[src/rtl/snn_step_sched_if.sv]
// -----------------------------------------------------------------------------
// snn_step_sched_if
// Event-frame handshake between an event source (master) and the step
// scheduler (slave). One frame of F event bits moves on ev_valid & ev_ready.
//
// Signals:
//   ev_valid  source -> scheduler  frame on ev_data is valid
//   ev_ready  scheduler -> source  scheduler is waiting for a frame
//   ev_data   source -> scheduler  F-bit event frame
// -----------------------------------------------------------------------------
interface snn_step_sched_if #(
    parameter int F = 48
) ();
    logic         ev_valid;
    logic         ev_ready;
    logic [F-1:0] ev_data;

    modport master (output ev_valid, output ev_data, input ev_ready);
    modport slave  (input ev_valid, input ev_data, output ev_ready);
endinterface

[src/rtl/snn_step_sched.sv]
// -----------------------------------------------------------------------------
// snn_step_sched
// Sequences one sample of a spiking network: T_STEPS times it fetches an
// event frame, pulses the core for one step, and accumulates the returned
// spikes into saturating per-neuron counters. It can optionally run an STDP
// sweep (F*N cycles) after every step, and ends by scanning the counters for
// the most active neuron.
//
// Optional feature: define SNN_SCHED_STDP_EN to build the LEARN state and the
// stdp_* drive. Without it learn_cfg is ignored and stdp_* are tied to 0.
//
// Ports:
//   clk, rst            clock, synchronous active-high reset
//   i_start             begin a sample (only acted on while idle)
//   i_abort             cancel the current sample, no done pulse
//   i_learn_cfg         run STDP sweeps for this sample (captured at start)
//   o_busy, o_done      not-idle flag, one-cycle completion pulse
//   ev_if               event-frame handshake (slave side)
//   o_core_step         one-cycle clock enable for the core datapath
//   o_core_event_vec    captured event frame presented to the core
//   i_core_spikes       registered spike vector from the core
//   o_stdp_enable, o_stdp_pre_bits, o_stdp_post_bits   STDP engine control
//   o_spike_cnt         per-neuron counts, neuron n at [n*CNT_W +: CNT_W]
//   o_winner, o_win_valid  argmax neuron, high when any spike was counted
// -----------------------------------------------------------------------------
module snn_step_sched #(
    parameter  int F       = 48,
    parameter  int N       = 96,
    parameter  int T_STEPS = 32,
    parameter  int CNT_W   = 8,
    localparam int IDX_W   = (N > 1) ? $clog2(N) : 1
) (
    input  logic               clk,
    input  logic               rst,
    input  logic               i_start,
    input  logic               i_abort,
    input  logic               i_learn_cfg,
    output logic               o_busy,
    output logic               o_done,
    snn_step_sched_if.slave    ev_if,
    output logic               o_core_step,
    output logic [F-1:0]       o_core_event_vec,
    input  logic [N-1:0]       i_core_spikes,
    output logic               o_stdp_enable,
    output logic [F-1:0]       o_stdp_pre_bits,
    output logic [N-1:0]       o_stdp_post_bits,
    output logic [N*CNT_W-1:0] o_spike_cnt,
    output logic [IDX_W-1:0]   o_winner,
    output logic               o_win_valid
);

    localparam int STEP_W = (T_STEPS > 1) ? $clog2(T_STEPS) : 1;
    localparam logic [STEP_W-1:0] LAST_STEP = STEP_W'(T_STEPS - 1);
    localparam logic [IDX_W-1:0]  LAST_IDX  = IDX_W'(N - 1);
    localparam logic [CNT_W-1:0]  CNT_MAX   = '1;
`ifdef SNN_SCHED_STDP_EN
    localparam int LRN_W = (F * N > 1) ? $clog2(F * N) : 1;
    localparam logic [LRN_W-1:0]  LAST_LRN  = LRN_W'(F * N - 1);
`endif

    typedef enum logic [2:0] {
        S_IDLE,
        S_FETCH,
        S_STEP,
        S_SAMPLE,
`ifdef SNN_SCHED_STDP_EN
        S_LEARN,
`endif
        S_ARGMAX,
        S_DONE
    } state_t;

    state_t              r_state;
    logic [STEP_W-1:0]   r_stepIdx;
    logic [F-1:0]        r_frame;
    logic [N-1:0]        r_post;
    logic [N*CNT_W-1:0]  r_cnt;
    logic [IDX_W-1:0]    r_winner;
    logic                r_winValid;
    logic [IDX_W-1:0]    r_scanIdx;
    logic [IDX_W-1:0]    r_bestIdx;
    logic [CNT_W-1:0]    r_bestCnt;
    logic                r_busy;
    logic                r_done;
    logic                r_evReady;
    logic                r_coreStep;
`ifdef SNN_SCHED_STDP_EN
    logic                r_learn;
    logic [LRN_W-1:0]    r_learnCnt;
    logic                r_stdpEn;
`endif

    logic [CNT_W-1:0]    w_curCnt;
    logic                w_better;

    // Counter under inspection during the argmax scan; a strictly greater
    // count is needed to displace the running best, so ties keep the lower index.
    assign w_curCnt = r_cnt[32'(r_scanIdx) * CNT_W +: CNT_W];
    assign w_better = (w_curCnt > r_bestCnt);

    // Whole sample sequencer. Outputs are registered and set on the edge that
    // enters the state they belong to. Abort outranks every transition, reset
    // outranks abort. Abort leaves counters and results untouched.
    always_ff @(posedge clk) begin
        if (rst) begin
            r_state    <= S_IDLE;
            r_stepIdx  <= '0;
            r_frame    <= '0;
            r_post     <= '0;
            r_cnt      <= '0;
            r_winner   <= '0;
            r_winValid <= 1'b0;
            r_scanIdx  <= '0;
            r_bestIdx  <= '0;
            r_bestCnt  <= '0;
            r_busy     <= 1'b0;
            r_done     <= 1'b0;
            r_evReady  <= 1'b0;
            r_coreStep <= 1'b0;
`ifdef SNN_SCHED_STDP_EN
            r_learn    <= 1'b0;
            r_learnCnt <= '0;
            r_stdpEn   <= 1'b0;
`endif
        end else if (i_abort) begin
            r_state    <= S_IDLE;
            r_busy     <= 1'b0;
            r_done     <= 1'b0;
            r_evReady  <= 1'b0;
            r_coreStep <= 1'b0;
`ifdef SNN_SCHED_STDP_EN
            r_stdpEn   <= 1'b0;
`endif
        end else begin
            r_done <= 1'b0;
            case (r_state)
                S_IDLE: begin
                    if (i_start) begin
                        r_stepIdx  <= '0;
                        r_cnt      <= '0;
                        r_winner   <= '0;
                        r_winValid <= 1'b0;
                        r_busy     <= 1'b1;
                        r_evReady  <= 1'b1;
                        r_state    <= S_FETCH;
`ifdef SNN_SCHED_STDP_EN
                        r_learn    <= i_learn_cfg;
`endif
                    end
                end
                S_FETCH: begin
                    if (ev_if.ev_valid) begin
                        r_frame    <= ev_if.ev_data;
                        r_evReady  <= 1'b0;
                        r_coreStep <= 1'b1;
                        r_state    <= S_STEP;
                    end
                end
                S_STEP: begin
                    r_coreStep <= 1'b0;
                    r_state    <= S_SAMPLE;
                end
                S_SAMPLE: begin
                    for (int n = 0; n < N; n++) begin
                        if (i_core_spikes[n] && (r_cnt[n*CNT_W +: CNT_W] != CNT_MAX)) begin
                            r_cnt[n*CNT_W +: CNT_W] <= r_cnt[n*CNT_W +: CNT_W] + CNT_W'(1);
                        end
                    end
                    r_post <= i_core_spikes;
`ifdef SNN_SCHED_STDP_EN
                    if (r_learn) begin
                        r_learnCnt <= '0;
                        r_stdpEn   <= 1'b1;
                        r_state    <= S_LEARN;
                    end else
`endif
                    if (r_stepIdx < LAST_STEP) begin
                        r_stepIdx <= r_stepIdx + STEP_W'(1);
                        r_evReady <= 1'b1;
                        r_state   <= S_FETCH;
                    end else begin
                        r_scanIdx <= '0;
                        r_bestIdx <= '0;
                        r_bestCnt <= '0;
                        r_state   <= S_ARGMAX;
                    end
                end
`ifdef SNN_SCHED_STDP_EN
                S_LEARN: begin
                    if (r_learnCnt == LAST_LRN) begin
                        r_stdpEn <= 1'b0;
                        if (r_stepIdx < LAST_STEP) begin
                            r_stepIdx <= r_stepIdx + STEP_W'(1);
                            r_evReady <= 1'b1;
                            r_state   <= S_FETCH;
                        end else begin
                            r_scanIdx <= '0;
                            r_bestIdx <= '0;
                            r_bestCnt <= '0;
                            r_state   <= S_ARGMAX;
                        end
                    end else begin
                        r_learnCnt <= r_learnCnt + LRN_W'(1);
                    end
                end
`endif
                S_ARGMAX: begin
                    if (w_better) begin
                        r_bestCnt <= w_curCnt;
                        r_bestIdx <= r_scanIdx;
                    end
                    // The last neuron is folded in directly so the result is
                    // ready on the same edge that enters DONE.
                    if (r_scanIdx == LAST_IDX) begin
                        r_winner   <= w_better ? r_scanIdx : r_bestIdx;
                        r_winValid <= w_better || (r_bestCnt != '0);
                        r_done     <= 1'b1;
                        r_state    <= S_DONE;
                    end else begin
                        r_scanIdx <= r_scanIdx + IDX_W'(1);
                    end
                end
                S_DONE: begin
                    r_busy  <= 1'b0;
                    r_state <= S_IDLE;
                end
                default: begin
                    r_busy     <= 1'b0;
                    r_evReady  <= 1'b0;
                    r_coreStep <= 1'b0;
                    r_state    <= S_IDLE;
                end
            endcase
        end
    end

    // Strobes are masked by abort so the core and STDP engine never act on a
    // cycle that is being cancelled.
    assign ev_if.ev_ready   = r_evReady & ~i_abort;
    assign o_busy           = r_busy;
    assign o_done           = r_done;
    assign o_core_step      = r_coreStep & ~i_abort;
    assign o_core_event_vec = r_frame;
    assign o_spike_cnt      = r_cnt;
    assign o_winner         = r_winner;
    assign o_win_valid      = r_winValid;

`ifdef SNN_SCHED_STDP_EN
    assign o_stdp_enable    = r_stdpEn & ~i_abort;
    assign o_stdp_pre_bits  = r_stdpEn ? r_frame : '0;
    assign o_stdp_post_bits = r_stdpEn ? r_post  : '0;
`else
    logic w_unused;
    assign w_unused         = &{1'b0, i_learn_cfg, r_post};
    assign o_stdp_enable    = 1'b0;
    assign o_stdp_pre_bits  = '0;
    assign o_stdp_post_bits = '0;
`endif

endmodule
[src/flat_wrapper.sv]
// flat-port wrapper written by rule: the top's interface ports become plain ports
module snn_step_sched_flat 
#(
    parameter  int F       = 48,
    parameter  int N       = 96,
    parameter  int T_STEPS = 32,
    parameter  int CNT_W   = 8,
    localparam int IDX_W   = (N > 1) ? $clog2(N) : 1
)
  (clk, rst, i_start, i_abort, i_learn_cfg, o_busy, o_done, o_core_step, o_core_event_vec, i_core_spikes, o_stdp_enable, o_stdp_pre_bits, o_stdp_post_bits, o_spike_cnt, o_winner, o_win_valid, ev_if_ev_valid, ev_if_ev_data, ev_if_ev_ready);
  snn_step_sched_if #(.F(F)) ev_if_i ();
  input  logic clk;
  input  logic rst;
  input  logic i_start;
  input  logic i_abort;
  input  logic i_learn_cfg;
  output logic o_busy;
  output logic o_done;
  output logic o_core_step;
  output logic [F-1:0] o_core_event_vec;
  input  logic [N-1:0] i_core_spikes;
  output logic o_stdp_enable;
  output logic [F-1:0] o_stdp_pre_bits;
  output logic [N-1:0] o_stdp_post_bits;
  output logic [N*CNT_W-1:0] o_spike_cnt;
  output logic [IDX_W-1:0] o_winner;
  output logic o_win_valid;
  input wire logic [$bits(ev_if_i.ev_valid)-1:0] ev_if_ev_valid;
  input wire logic [$bits(ev_if_i.ev_data)-1:0] ev_if_ev_data;
  output wire logic [$bits(ev_if_i.ev_ready)-1:0] ev_if_ev_ready;
  assign ev_if_i.ev_valid = ev_if_ev_valid;
  assign ev_if_i.ev_data = ev_if_ev_data;
  assign ev_if_ev_ready = ev_if_i.ev_ready;
  snn_step_sched #(.F(F), .N(N), .T_STEPS(T_STEPS), .CNT_W(CNT_W)) u_core (.clk(clk), .rst(rst), .i_start(i_start), .i_abort(i_abort), .i_learn_cfg(i_learn_cfg), .o_busy(o_busy), .o_done(o_done), .ev_if(ev_if_i), .o_core_step(o_core_step), .o_core_event_vec(o_core_event_vec), .i_core_spikes(i_core_spikes), .o_stdp_enable(o_stdp_enable), .o_stdp_pre_bits(o_stdp_pre_bits), .o_stdp_post_bits(o_stdp_post_bits), .o_spike_cnt(o_spike_cnt), .o_winner(o_winner), .o_win_valid(o_win_valid));
endmodule
[config.mk]
export PLATFORM = ihp-sg13g2
export DESIGN_NAME = snn_step_sched_flat
export DESIGN_NICKNAME = d
export VERILOG_FILES = /design/src/rtl/snn_step_sched_if.sv /design/src/rtl/snn_step_sched.sv /design/src/flat_wrapper.sv
export SDC_FILE = /design/constraint.sdc
export NUM_CORES = 2
export LEC_CHECK = 0
export BUFFER_PORTS_ARGS = -buffer_cell sg13g2_buf_2
export CORE_ASPECT_RATIO = 2
export CORE_MARGIN = 24
export CORE_UTILIZATION = 55
export DETAILED_ROUTE_END_ITERATION = 10
export HOLD_SLACK_MARGIN = 0.05
export PLACE_DENSITY = 0.84
export SLEW_MARGIN = 20
export SYNTH_ARGS = -nofsm -noshare
export SYNTH_HDL_FRONTEND = slang
export SYNTH_SLANG_ARGS = --single-unit
[constraint.sdc]
create_clock -name clk -period 2.95 [get_ports clk]
set_input_delay 0.4425 -clock clk [delete_from_list [all_inputs] [get_ports clk]]
set_output_delay 0.4425 -clock clk [all_outputs]
set_load 0.03 [all_outputs]
==> run_results.csv <==
group,metric,value,unit
sta,finalHoldViolations,0,
floorplanning,fp.dieArea,215000,um2
power_and_ir_drop,vdd_drop_max,4.93,mV
layout,register_area,42000,um2
sta,slew_viol_final,0,
layout,n_antenna_cell,0,
setup_path,critical-path-top-delay-family,"compound AO/OA/AOI/OAI gates",
setup_path,path_depth,16,
synthesis,synth_seq_area_share,44.9,%
setup_path,crit_fanout,8,
sta,holdWs,244,ps
setup_path,crit_buf_inv,5,
setup_path,path_class,"reg -> reg",
setup_path,crit_arrival,3030,ps
floorplanning,die_w,340,um
synthesis,synth.avg_cell_area,16.0,um2
synthesis,yosys_most_used_dff,"dfrbpq_1",
synthesis,yosys_warnings,1,
grt,grt_max_degree,17,
cts,cts.sinks,858,
placement,port_buffers,976,
cts,cts_tree,"built",
floorplanning,ioPinCount,1123,
routing,ant_nets,0,
setup_path,cp-endpoint,"u_core.r_bestCnt[6]",
sta,drv_fanout,1,
layout,fill_cells,8077,
layout,multiInputGateArea,42000,um2
placement,hpwlAfterDp,239000,um
setup_path,reg2reg_depth,16,
setup_path,required,3180,ps
synthesis,synthesis.instances,5868,
sta,max_slew_margin,79.6,%
cts,clock_path_buffers,3,
floorplanning,core_area,169000,um2
routing,post_drt_wl_per_cell,39.0,um
placement,finalWeightedCongestion,0.696,
cts,cts_buffers,125,
routing,drt-total-wl,288000,um
setup_path,r2r_setup_slack,160,ps
sta,period_minus_slack,2790,ps
setup_path,r2r-start,"u_core.r_scanIdx[0]",
placement,dp_slack,-45.8,ps
sta,final.setup.tns,0,ps
grt,grt_pass1_wl,396000,um
grt,antenna_found_initial,2,
setup_path,crit_chain,"buf_8, buf_8, buf_8, mux4_1, mux2_1, a221oi_1, o21ai_1, nand3_1, nand3_1, a221oi_1, a22oi_1, o21ai_1, buf_2, buf_2, nand3_1, o21ai_1",
placement,placedCellCount,7272,
layout,fin_cells,7403,
status,violations,"max-fanout violations",
grt,overflow,0,
power_and_ir_drop,power_density,240,nW/um2
routing,drtIter0Drc,4437,
cts,path_clk_slew,30,ps
routing,routed_via_density,6.48,
run,max-cap-violations,0,
hold_path,hold_class,"in -> reg",
routing,vias,47957,
layout,fin_nets,7550,
layout,drive_gt1_share,16.6,%
cts,clock_latency,380,ps
setup_path,r2r_end,"u_core.r_bestCnt[6]",
sta,skew,12.4,ps
setup_path,start_kind,"register",
layout,area_delta_synth_final,18.4,%
grt,grt_pass1_vias,43471,
setup_path,cp-end-kind,"register",
status,status,"finished with violations",
floorplanning,std_cell_rows,153,
routing,drc,0,
setup_path,critical_path.slowest_cell,"a221oi_1",
synthesis,yosysUniqueCellTypes,40,
sta,finalCritPeriodShare,94.7,%
setup_path,crit_start,"u_core.r_scanIdx[0]",
grt,grtUsageTotal,16.9,%
synthesis,ys_ff_latch,858,
cts,htree_num_levels,4,
floorplanning,nWellTaps,0,
sta,clock.fmax,358,MHz
synthesis,syn_area,93700,um2
routing,firstDrtPassIters,6,
power_and_ir_drop,cellLeakagePower,4260,nW
sta,setup_slack,155,ps
layout,post-route-cell-area,111000,um2
placement,place_area,105000,um2
sta,setup_viol,0,
floorplanning,initial_core_util,55.5,%
cts,root_buffer,"buf_16",
setup_path,cp_slowest_stage_delay,360,ps
sta,worstMarginPinSlew,512,ps
floorplanning,fp.dieH,632,um
[stage by stage]
| stage | util (%) | power, W |
|---|---|---|
| 2_1_floorplan | - | 0.0165 |
| 3_3_place_gp | 62.2 | 0.0167 |
| 3_5_place_dp | 62.2 | 0.0167 |
| 4_1_cts | 65.7 | 0.0265 |
| 5_1_grt | 65.7 | 0.0271 |
| 6_report | 65.7 | 0.0266 |
[placed cells by master, fill, tap and decap left out, types with 197 or more instances in the layout]
master and instances:
a21oi_1 466, buf_1 298, buf_2 1032, dfrbpq_1 856, inv_1 227, nand2_1 319
nand3_1 217, nor2_1 932, nor3_1 201, tiehi 858, xnor2_1 197
[area by class of cell]
class	instances	share of cell area (%)
clock buffer	130	5.31
inverter	231	1.14
multi-input combinational	3801	37.9
sequential	858	37.9
tie	1003	6.56
timing repair buffer	1380	11.3
[synthesized netlist by cell type (29+ instances only)]
library cell / n / area share [%]
mux2_1: 92 / 1.8
and3_1: 91 / 1.2
xnor2_1: 197 / 3.1
a21oi_1: 466 / 4.5
nand4_1: 117 / 1.4
mux4_1: 174 / 7.1
o21ai_1: 168 / 1.6
xor2_1: 196 / 3.0
nor2b_1: 115 / 1.1
nor2_1: 932 / 7.2
inv_1: 227 / 1.3
buf_1: 864 / 6.7
nand2_1: 320 / 2.5
nand2b_1: 111 / 1.1
buf_4: 29 / 0.45
nand3b_1: 95 / 1.3
nand3_1: 217 / 2.1
buf_2: 34 / 0.33
nor3_1: 201 / 1.9
dfrbpq_1: 858 / 45
a21o_1: 109 / 1.5
a22oi_1: 123 / 1.4
buf_8: 36 / 0.91
[worst min-delay path, delay by kind of cell]
| kind | cells | cell delay (ps) |
|---|---|---|
| compound gates | 1 | 50 |
| buf+inv | 1 | 60 |
| simple gates | 1 | 30 |
[sequential cells by signal, indices dropped and copies added (netlist names)]
| signal | count |
|---|---|
| u_core.r_bestCnt | 8 |
| u_core.r_scanIdx | 7 |
| u_core.r_stepIdx | 5 |
| u_core.o_win_valid | 1 |
| u_core.r_state | 3 |
| u_core.o_spike_cnt | 768 |
| u_core.o_core_event_vec | 48 |
| u_core.r_bestIdx | 7 |
| u_core.o_winner | 7 |
| u_core.r_evReady | 1 |
| u_core.r_coreStep | 1 |
| u_core.o_busy | 1 |
| u_core.o_done | 1 |
[report_power, final]
part	switching, W	total (W)	internal [W]
Combinational	0.000676	0.000863	0.000186
Sequential	0.00000483	0.0158	0.0158
Clock	0.00355	0.00995	0.00639
[worst min path at each step]
stage	slack [ps]	to	from	cells after the start
6_report	240	u_core.o_core_event_vec[46]	ev_if_ev_data[46]	3
5_1_grt	120	u_core.o_core_event_vec[46]	ev_if_ev_data[46]	3
4_1_cts	130	u_core.o_core_event_vec[44]	ev_if_ev_data[44]	3
3_5_place_dp	290	u_core.o_winner[5]	u_core.o_winner[5]	2
2_1_floorplan	270	u_core.o_winner[5]	u_core.r_bestIdx[5]	2
3_3_place_gp	280	u_core.o_winner[5]	u_core.o_winner[5]	2
[metal layers]
layer | GRT usage [%] | routed length, um | vias up
Metal1 | - | - | 22312
Metal2 | 42.2 | 136000 | 22385
Metal3 | 24.3 | 120000 | 3181
Metal4 | 3.19 | 31900 | 79
Metal5 | 0 | 429 | -
[what timing repair did]
| item | in CTS | in global routing |
|---|---|---|
| hold buffers | 0 | 0 |
| endpoints found under the setup margin | 14 | 23 |
| pin swaps | 1 | 7 |
| gates resized for setup | 3 | 16 |
| setup buffers | 0 | 1 |
[logic make-up (layout without fill, tap and decap cells)]
family	count (synthesis)	after routing	share of synthesized area (%)
AO/OA/AOI/OAI	887	887	9.36
multiplexers	266	266	8.86
flip-flops	858	858	44.9
XOR/XNOR	393	393	6.09
other	2	1003	0.0155
buffers and inverters	1207	1741	10.4
AND/OR/NAND/NOR	2255	2255	20.5
Power figures use the tool's default switching activity.
